File: src/rtl/load_store_unit.sv
// load_store_unit: multi-cycle data-memory access stage behind the ALU.
// Issues one word-wide req/ack bus access and returns extended load data.
module load_store_unit #(
    parameter int unsigned TIMEOUT = 255
) (
    input  logic        clk,
    input  logic        rst,
    input  logic        MemRead,
    input  logic        MemWrite,
    input  logic [2:0]  func3,
    input  logic [31:0] addrs,
    input  logic [31:0] wr_data,
    output logic [31:0] rd_data,
    output logic        stall,
    output logic        fault,
    output logic        err,
    output logic        mem_req,
    output logic        mem_we,
    output logic [31:0] mem_addr,
    output logic [31:0] mem_wdata,
    output logic [3:0]  mem_be,
    input  logic [31:0] mem_rdata,
    input  logic        mem_ack
);

    localparam logic [1:0] S_IDLE = 2'd0;
    localparam logic [1:0] S_REQ  = 2'd1;
    localparam logic [1:0] S_DONE = 2'd2;

    localparam logic [15:0] CNT_LAST = 16'(TIMEOUT - 1);

    logic [1:0]  state;
    logic [15:0] cnt;
    logic [2:0]  f3_q;
    logic [1:0]  off_q;
    logic [31:0] rd_q;

    logic        request;
    logic        is_store;
    logic        f3_ok;
    logic        misalign;
    logic        accept;
    logic [3:0]  be_n;
    logic [31:0] wdata_n;
    logic [7:0]  byte_v;
    logic [15:0] half_v;
    logic [31:0] load_ext;

    // Request decode: legality, alignment, lane enables and store data.
    always_comb begin
        request  = MemRead | MemWrite;
        is_store = MemWrite;
        case (func3)
            3'b000, 3'b001, 3'b010: f3_ok = 1'b1;
            3'b100, 3'b101:         f3_ok = ~is_store;
            default:                f3_ok = 1'b0;
        endcase
        misalign = ((func3[1:0] == 2'b01) & addrs[0])
                 | ((func3[1:0] == 2'b10) & (addrs[1:0] != 2'b00));
        fault  = (state == S_IDLE) & request & (~f3_ok | misalign);
        accept = (state == S_IDLE) & request & ~fault;
        stall  = accept | (state == S_REQ);
        case (func3[1:0])
            2'b00: begin
                be_n    = 4'b0001 << addrs[1:0];
                wdata_n = {4{wr_data[7:0]}};
            end
            2'b01: begin
                be_n    = 4'b0011 << {addrs[1], 1'b0};
                wdata_n = {2{wr_data[15:0]}};
            end
            default: begin
                be_n    = 4'b1111;
                wdata_n = wr_data;
            end
        endcase
    end

    // Lane selection and sign/zero extension of the returning read data.
    always_comb begin
        byte_v = mem_rdata[{off_q, 3'b000} +: 8];
        half_v = off_q[1] ? mem_rdata[31:16] : mem_rdata[15:0];
        case (f3_q)
            3'b000:  load_ext = {{24{byte_v[7]}}, byte_v};
            3'b001:  load_ext = {{16{half_v[15]}}, half_v};
            3'b100:  load_ext = {24'd0, byte_v};
            3'b101:  load_ext = {16'd0, half_v};
            default: load_ext = mem_rdata;
        endcase
    end

    // A faulting request must not leak stale load data to write-back.
    assign rd_data = fault ? 32'd0 : rd_q;

    // Access sequencer: IDLE -> REQ -> DONE -> IDLE with ack timeout.
    always_ff @(posedge clk) begin
        if (rst) begin
            state     <= S_IDLE;
            cnt       <= 16'd0;
            f3_q      <= 3'd0;
            off_q     <= 2'd0;
            rd_q      <= 32'd0;
            err       <= 1'b0;
            mem_req   <= 1'b0;
            mem_we    <= 1'b0;
            mem_addr  <= 32'd0;
            mem_wdata <= 32'd0;
            mem_be    <= 4'd0;
        end else begin
            case (state)
                S_IDLE: begin
                    if (accept) begin
                        mem_addr  <= {addrs[31:2], 2'b00};
                        mem_we    <= is_store;
                        mem_be    <= be_n;
                        mem_wdata <= wdata_n;
                        f3_q      <= func3;
                        off_q     <= addrs[1:0];
                        mem_req   <= 1'b1;
                        cnt       <= 16'd0;
                        state     <= S_REQ;
                    end
                end
                S_REQ: begin
                    if (mem_ack) begin
                        rd_q    <= mem_we ? 32'd0 : load_ext;
                        err     <= 1'b0;
                        mem_req <= 1'b0;
                        state   <= S_DONE;
                    end else if (cnt == CNT_LAST) begin
                        rd_q    <= 32'd0;
                        err     <= 1'b1;
                        mem_req <= 1'b0;
                        state   <= S_DONE;
                    end else begin
                        cnt <= cnt + 16'd1;
                    end
                end
                S_DONE: state <= S_IDLE;
                default: state <= S_IDLE;
            endcase
        end
    end

endmodule
File: config.mk
export PLATFORM = asap7
export DESIGN_NAME = load_store_unit
export DESIGN_NICKNAME = d
export VERILOG_FILES = /design/src/rtl/load_store_unit.sv
export SDC_FILE = /design/constraint.sdc
export NUM_CORES = 1
export LEC_CHECK = 0
export ABC_AREA = 1
export BUFFER_PORTS_ARGS = -buffer_cell BUFx2_ASAP7_75t_R
export CAP_MARGIN = 20
export CORE_ASPECT_RATIO = 0.6
export CORE_MARGIN = 1
export CORE_UTILIZATION = 48
export CORNER = BC
export CTS_CLUSTER_SIZE = 28
export DETAILED_ROUTE_END_ITERATION = 7
export PLACE_DENSITY = 0.79
export SLEW_MARGIN = 20
export SYNTH_ARGS = -nofsm -noshare
export SYNTH_HDL_FRONTEND = slang
export SYNTH_SLANG_ARGS = --single-unit
File: constraint.sdc
# times in ps, capacitances in fF
create_clock -name clk -period 545 [get_ports clk]
set_clock_uncertainty 10 [all_clocks]
set_input_delay 54.5 -clock clk [delete_from_list [all_inputs] [get_ports clk]]
set_output_delay 54.5 -clock clk [all_outputs]
set_load 1 [all_outputs]
==> impl_metrics.tcl, run 1 <==
set metrics [dict create \
    status "complete, no violations" \
    wl_per_cell_um 2.08 \
    post_cts_resized 0 \
    grt_use_total 0.108 \
    core_um2 210 \
    via_count 8236 \
    diodes 0 \
    globalRouteOverflowTotal 0 \
    dominantRegCellSynth "DFFHQNx1" \
    cts_buffers 17 \
    tns_ps 0 \
    synthTopCellsByCount "124 x DFFHQNx1, 124 x INVx1, 99 x AO21x1" \
    netlist_area_um2 104 \
    min_period_ps 358 \
    hp-class "primary input to flop" \
    p_leak_nw 77.3 \
    cp-end-kind "primary output" \
    hold_viol 0 \
    viasPerCell 6.95 \
    crit_type "flop to primary output" \
    rsz0062_at_grt "no" \
    synth_cell_type_count 25 \
    grt_start_max_net_pins 65 \
    cts_root_buf "BUFx4" \
    synthArstFlopShare 0 \
    dr.pass1.iters 4 \
    syn_inst 887 \
    postCtsSetupRepairBufs 0 \
    required_ps 481 \
    rows 41 \
    relSlewSlack 0.382 \
    fin_util 0.598 \
    drt-total-wl_um 2470 \
    ys_ff_latch 124 \
    drv_cap 0 \
    fmax_mhz 2790 \
    drive_gt1_frac 0.383 \
    fin_nets 1194 \
    start_util 0.495 \
    first_global_vias 7604 \
    synth_top_area_cell "DFFHQNx1" \
    areaGrowthSynthToFinish_pct 21.0 \
    die_h_um 13.4 \
    clock-sinks 124 \
    clockBufferDepth 2 \
    setup_violations 0 \
    crit_path_max_fanout 38 \
    hold_buffers 30 \
    ys_warn_count 1 \
    yosysSeqAreaShare 0.348 \
    dp_hpwl_um 1800 \
    netlist_top_cells_area "DFFHQNx1 35%, AOI21x1 10%, OA21x2 8.9%, AO21x1 8.3%, NAND2x1 8.0%" \
    worstPathArrival_ps 294 \
    pre_cts_slack_ps 188 \
    die_w_um 21.0 \
    min_period_over_period 0.657 \
    htreeDepth 4 \
    ios 209 \
    cts_tree "done" \
    port_buffers 206 \
    clk_latency_ps 64 \
    clkTransAtPathRegs_ps 13 \
    place_congestion 0.572 \
    drc_errors 0 \
    dieArea_um2 281 \
    slew_violations 0 \
    start_kind "flop" \
    grt_pass1_wl_um 3860 \
    avgSynthCellArea_um2 0.117 \
    vdd_drop_max_v 0.00365 \
    yosys.area.top_type_share 0.348 \
    ant_nets 0 \
    worst_slew_pin_slew_ps 198 \
    powerDensity_nw_per_um2 7950 \
    post-route-worst-setup-slack_ps 187 \
    drtIter0Drc 171 \
]
## power breakdown
group	switching (mW)	internal, mW	total (mW)
Sequential	0.0115	0.374	0.385
Clock	0.171	0.243	0.414
Combinational	0.110	0.0891	0.199
## critical path: stages, from the launching register on
cell,delay [ps]
DFFHQNx1,39
INVx1,8
AND2x2,50
INVx1,80
NAND2x1,31
BUFx2,19
## final cells by class
cell class	instances	area (um2)
Fill cell	1089	84.3
Multi-Input combinational cell	571	56.9
Sequential cell	124	36.2
Timing Repair Buffer	244	18.2
Inverter	130	5.82
Clock buffer	20	4.36
Tap cell	82	2.39
Clock inverter	12	1.62
Tie cell	2	0.0875
## placed cells by master (no fill, tap or decap), drive strengths merged
cell type and instances:
AND2 32, AND3 3, AO21 99, AO22 2, AOI21 90, AOI211 2, BUF 264, CKINVDC 2
DFFHQN 124, INV 140, NAND2 95, NAND3 8, NOR2 91, NOR3 2, OA21 91, OA211 9
OAI21 41, TIELO 2, XOR2 6
## metal layers
metal  global-route usage  vias to the layer above  wire length [um]
M7                      0                        -                 0
M6                      0                        0                 0
M5                 0.0297                        0                89
M4                 0.0599                      120               390
M3                  0.179                      600               995
M2                  0.267                     4272               989
M1                      -                     3244                 -
## flip-flops by register name (all words and copies together) (netlist names)
| register | flops |
|---|---|
| mem_wdata | 32 |
| off_q | 2 |
| state | 2 |
| mem_req | 1 |
| rd_q | 32 |
| err | 1 |
| mem_addr | 30 |
| cnt | 16 |
| mem_we | 1 |
| mem_be | 4 |
| f3_q | 3 |
## per-stage QoR
stage                     power [mW]  area, um2  instances  hold WS [ps]
after floorplan                0.539        104        888          24.0
after global placement         0.586        117       1118          26.4
after detailed placement       0.589        117       1120          26.7
after CTS                       1.00        125       1182          1.72
after global routing            1.02        126       1185         0.379
final                          0.999        126       1185          3.63
## worst paths after layout
kind | start | to | slack [ps] | cells after the start
min reg2reg | f3_q[2] | f3_q[2] | 28 | 1
max | state[0] | stall | 187 | 5
max reg2reg | state[0] | cnt[8] | 212 | 6
min | wr_data[0] | mem_wdata[0] | 4 | 2
## cell families (layout without fill, tap and decap cells)
group / after synthesis / in the layout / synth area share
AO/OA/AOI/OAI: 334 / 334 / 0.336
XOR/XNOR: 6 / 6 / 0.00927
AND/OR/NAND/NOR: 231 / 231 / 0.202
other: 1 / 2 / 0.000421
flip-flops: 124 / 124 / 0.348
buffers and inverters: 191 / 406 / 0.104
(Power assumes the default switching activity.)
==> inputs of run 2 (changes only) <==
--- a/config.mk
+++ b/config.mk
@@ -14,7 +14,7 @@
 export CORNER = BC
 export CTS_CLUSTER_SIZE = 28
 export DETAILED_ROUTE_END_ITERATION = 7
-export PLACE_DENSITY = 0.79
+export PLACE_DENSITY = 0.82
 export SLEW_MARGIN = 20
 export SYNTH_ARGS = -nofsm -noshare
 export SYNTH_HDL_FRONTEND = slang
==> constraint.sdc (replaced) <==
# times in ps, capacitances in fF
create_clock -name clk -period 290 [get_ports clk]
set_clock_uncertainty 10 [all_clocks]
set_input_delay 29 -clock clk [delete_from_list [all_inputs] [get_ports clk]]
set_output_delay 29 -clock clk [all_outputs]
set_load 1 [all_outputs]
==> impl_metrics.tcl, run 2 (synthesis results as in run 1) <==
set metrics [dict create \
    status "complete, no violations" \
    rows 41 \
    via_count 9704 \
    largestRegisters "mem_wdata: 32 flops, rd_q: 32 flops, mem_addr: 30 flops" \
    grt_pass1_wl_um 4460 \
    ant_nets 0 \
    final_cell_area_um2 144 \
    min_period_ps 265 \
    grt_use_total 0.125 \
    worst_slew_pin_slew_ps 259 \
    clockBufferDepth 2 \
    start_kind "flop" \
    fin_cells 1441 \
    drc_errors 0 \
    clk_latency_ps 63 \
    rr_worst_depth 10 \
    htreeDepth 4 \
    final_cell_mix "483 x BUFx2, 124 x DFFHQNx1, 123 x INVx1" \
    clock-sinks 124 \
    port_buffers 206 \
    min_period_over_period 0.913 \
    dp_hpwl_um 1810 \
    slew_violations 0 \
    cts_tree "done" \
    hold_end "f3_q[0]" \
    relSlewSlack 0.191 \
    die_w_um 21.0 \
    die_h_um 13.4 \
    layout_commonest_cell "BUFx2" \
    reg2reg_from "f3_q[0]" \
    hp-class "primary input to flop" \
    wl_per_cell_um 2.02 \
    clkTransAtPathRegs_ps 12 \
    vdd_drop_max_v 0.00513 \
    setup_violations 0 \
    hold_viol 0 \
    crit_path_max_fanout 9 \
    worstPathArrival_ps 309 \
    cp-end-kind "flop" \
    first_global_vias 8907 \
    drt-total-wl_um 2920 \
    cts_root_buf "BUFx4" \
    dr.pass1.iters 4 \
    required_ps 334 \
    start_util 0.495 \
    globalRouteOverflowTotal 0 \
    hold_depth 4 \
    fin_util 0.688 \
    powerDensity_nw_per_um2 14000 \
    diodes 0 \
    postCtsSetupRepairBufs 0 \
    drv_cap 0 \
    placed_cell_area_um2 118 \
    place_congestion 0.572 \
    ios 209 \
    drtIter0Drc 123 \
    r2r_slack_ps 25 \
    fin_nets 1450 \
    viasPerCell 6.73 \
    grt_start_max_net_pins 63 \
    cts_buffers 17 \
    reg2reg_to "rd_q[5]" \
    areaGrowthSynthToFinish_pct 39.0 \
    drive_gt1_frac 0.500 \
    p_total_mw 2.03 \
    crit_type "flop to flop" \
    hold_path.startpoint "func3[0]" \
    rsz0062_at_grt "no" \
    dieArea_um2 281 \
    core_um2 210 \
    tns_ps 0 \
    p_leak_nw 90.6 \
    fmax_mhz 3780 \
    dp_cells 1132 \
]
[run 2: cell count changes in the layout (fill, tap and decap cells not counted), sizes merged]
| cell | before | now |
|---|---|---|
| CKINVDC | 2 | 0 |
| INV | 140 | 138 |
| BUF | 264 | 524 |
[run 2: worst max path at each step]
stage	to	from	depth (start not counted)
floorplan	cnt[10]	cnt[4]	9
CTS	rd_data[3]	state[0]	5
finish	rd_q[5]	f3_q[0]	10
global placement	mem_wdata[25]	func3[0]	9
global route	rd_q[4]	f3_q[0]	10
detailed placement	mem_wdata[14]	func3[0]	9
[run 2: final cells by class]
type / count / area, um2
Clock buffer: 24 / 5.13
Tap cell: 82 / 2.39
Inverter: 130 / 5.82
Tie cell: 2 / 0.0875
Sequential cell: 124 / 36.2
Timing Repair Buffer: 500 / 37.1
Multi-Input combinational cell: 571 / 56.9
Fill cell: 916 / 65.5
Clock inverter: 8 / 0.787
[run 2: critical path: stages, from the launching register on]
cell      delay, ps
DFFHQNx1         63
INVx4            17
NOR2x2           21
INVx2            18
AO21x1           36
INVx2            17
OA21x2           21
OAI21x1           8
BUFx2            14
AOI21x1           8
BUFx2            19
[run 2: per-layer routing]
metal / up-vias / GRT usage / wire length, um
M7: - / 0 / 0
M5: 2 / 0.0353 / 104
M2: 5068 / 0.286 / 1070
M6: 0 / 0 / 1
M1: 3756 / - / -
M3: 742 / 0.231 / 1330
M4: 136 / 0.0606 / 418
[run 2: timing repair]
item | in CTS | in global routing
resized for setup | 0 | 0
hold buffers | 234 | 43
endpoints found under the hold margin | 105 | 29
[run 2: power by group]
group          internal [mW]  switching (mW)  total (mW)
logic                  0.233           0.239       0.472
clock network          0.519           0.313       0.832
registers              0.703          0.0211       0.724
total                   1.46           0.572        2.03
[run 2: through the flow]
stage          hold slack [ps]  setup slack, ps
3_3_place_gp              26.2             43.0
2_1_floorplan             24.0             79.8
4_1_cts                  -14.5             28.6
6_report                  2.62             25.3
5_1_grt                  0.167             17.9
3_5_place_dp              26.6             41.2
==> inputs of run 3 (changes only) <==
--- a/config.mk
+++ b/config.mk
@@ -6,7 +6,6 @@
 export NUM_CORES = 1
 export LEC_CHECK = 0
 export ABC_AREA = 1
-export BUFFER_PORTS_ARGS = -buffer_cell BUFx2_ASAP7_75t_R
 export CAP_MARGIN = 20
 export CORE_ASPECT_RATIO = 0.6
 export CORE_MARGIN = 1
@@ -14,7 +13,8 @@
 export CORNER = BC
 export CTS_CLUSTER_SIZE = 28
 export DETAILED_ROUTE_END_ITERATION = 7
-export PLACE_DENSITY = 0.82
+export DONT_BUFFER_PORTS = 1
+export PLACE_DENSITY = 0.73
 export SLEW_MARGIN = 20
 export SYNTH_ARGS = -nofsm -noshare
 export SYNTH_HDL_FRONTEND = slang
==> impl_metrics.tcl, run 3 (synthesis results as in run 1) <==
set metrics [dict create \
    worst-path-buf-inv 3 \
    diodes 0 \
    final-seq-area_um2 36.2 \
    drv_cap 0 \
    postCtsSetupRepairBufs 0 \
    rsz0062_at_grt "no" \
    dp_hpwl_um 1780 \
    tns_ps 0 \
    relSlewSlack 0.367 \
    first_global_vias 7582 \
    fin_nets 1329 \
    required_ps 334 \
    via_count 9153 \
    powerDensity_nw_per_um2 14900 \
    vdd_drop_max_v 0.00757 \
    cp-end-kind "flop" \
    die_h_um 13.4 \
    worst_path_most_repeated_cell "BUFx2" \
    drtIter0Drc 212 \
    drive_gt1_frac 0.451 \
    fmax_mhz 3480 \
    drc_errors 0 \
    wl_per_cell_um 2.18 \
    slew_violations 0 \
    cts_buffers 17 \
    htreeDepth 4 \
    min_period_ps 287 \
    m3_length_um 1280 \
    drt-total-wl_um 2880 \
    hp-class "primary input to flop" \
    cts_tree "done" \
    wl_m4_um 438 \
    critical_path.max_stage_delay_ps 43 \
    crit_path_max_fanout 52 \
    clock-sinks 124 \
    p_leak_nw 87.1 \
    crit_chain "AND2x2 > OAI21x1 > NOR2x2 > BUFx6f > NAND2x1 > AO21x1 > BUFx2 > AOI21x1 > BUFx2" \
    fillers 929 \
    crit_type "flop to flop" \
    cpLargestDelayFamily "simple AND/OR/NAND/NOR gates" \
    worstPathArrival_ps 332 \
    hold_viol 0 \
    place_congestion 0.588 \
    grt_start_max_net_pins 87 \
    final_cell_area_um2 136 \
    setup_violations 0 \
    start_kind "flop" \
    rows 41 \
    ant_nets 0 \
    clkTransAtPathRegs_ps 12 \
    viasPerCell 6.93 \
    start_util 0.495 \
    largestRegisters "mem_wdata: 32 flops, rd_q: 32 flops, mem_addr: 30 flops" \
    core_um2 210 \
    dr.pass1.iters 4 \
    clk_latency_ps 63 \
    port_buffers 0 \
    wl_m2_um 1050 \
    multi_input_area_um2 56.9 \
    worst_slew_pin_slew_ps 203 \
    min_period_over_period 0.991 \
    ios 209 \
    grt_pass1_wl_um 3940 \
    die_w_um 21.0 \
    top_layer_used "M5" \
    placed_cell_area_um2 103 \
    final_cell_mix "360 x BUFx2, 124 x DFFHQNx1, 123 x INVx1" \
    layout_commonest_cell "BUFx2" \
    cts_root_buf "BUFx4" \
    status "complete, no violations" \
    areaGrowthSynthToFinish_pct 31.2 \
    globalRouteOverflowTotal 0 \
    cp_slowest_cell "NAND2x1" \
    grt_use_total 0.111 \
    dieArea_um2 281 \
    clockBufferDepth 2 \
]
## run 3: cell types whose count changed in the layout (fill, tap and decap cells not counted), moves of 2 or more
cell,change
BUFx2,-123
INVx5,-3
BUFx12,-2
BUFx24,+2
BUFx3,+2
BUFx6f,-2
## run 3: path summary, 6_finish.rpt
path	to	slack (ps)	startpoint	depth (start not counted)
worst max-delay path	mem_wdata[18]	3	state[0]	9
worst min register to register	f3_q[2]	27	f3_q[2]	1
worst max register to register	mem_wdata[18]	3	state[0]	9
worst min-delay path	mem_wdata[5]	0.5	wr_data[5]	5
## run 3: cell type report
type,instances,share of cell area
Multi-Input combinational cell,571,0.418
Sequential cell,124,0.265
Timing Repair Buffer,379,0.208
Inverter,130,0.0427
Clock buffer,25,0.0415
Tap cell,82,0.0175
Clock inverter,7,0.00642
Tie cell,2,0.000642
## run 3: worst reg2reg max path, delay by kind of cell (launching register included)
kind                   cells  stage delay, ps
buffers and inverters      3              64
DFF                        1              39
AOI/OAI and AO/OA          3              48
and+or+nand+nor            3             120
## run 3: repair_timing
item / CTS / global route
endpoints found under the setup margin: 0 / 0
hold endpoints to repair: 123 / 79
hold buffers: 193 / 167
## run 3: routing by layer
layer / track usage / vias to the layer above
M2: 0.261 / 4733
M3: 0.191 / 767
M6: 0 / 0
M5: 0.0329 / 0
M1: - / 3514
M4: 0.0668 / 139
M7: 0 / -
## run 3: stage by stage
stage          setup WS [ps]  utilization  cells  power [mW]  hold slack (ps)
6_report                2.58        0.649   1320        2.03            0.451
5_1_grt                 3.28        0.649   1320        2.07            0.356
4_1_cts                 18.8        0.591   1153        1.96            -31.3
3_5_place_dp            37.3        0.493    928        1.02             24.7
3_3_place_gp            38.6        0.492    927        1.02             24.6
2_1_floorplan           79.8            -    888        1.01             24.0
## run 3: power by group
| part | switching, mW | internal, mW |
|---|---|---|
| clock network | 0.310 | 0.569 |
| logic | 0.225 | 0.199 |
| registers | 0.0206 | 0.703 |
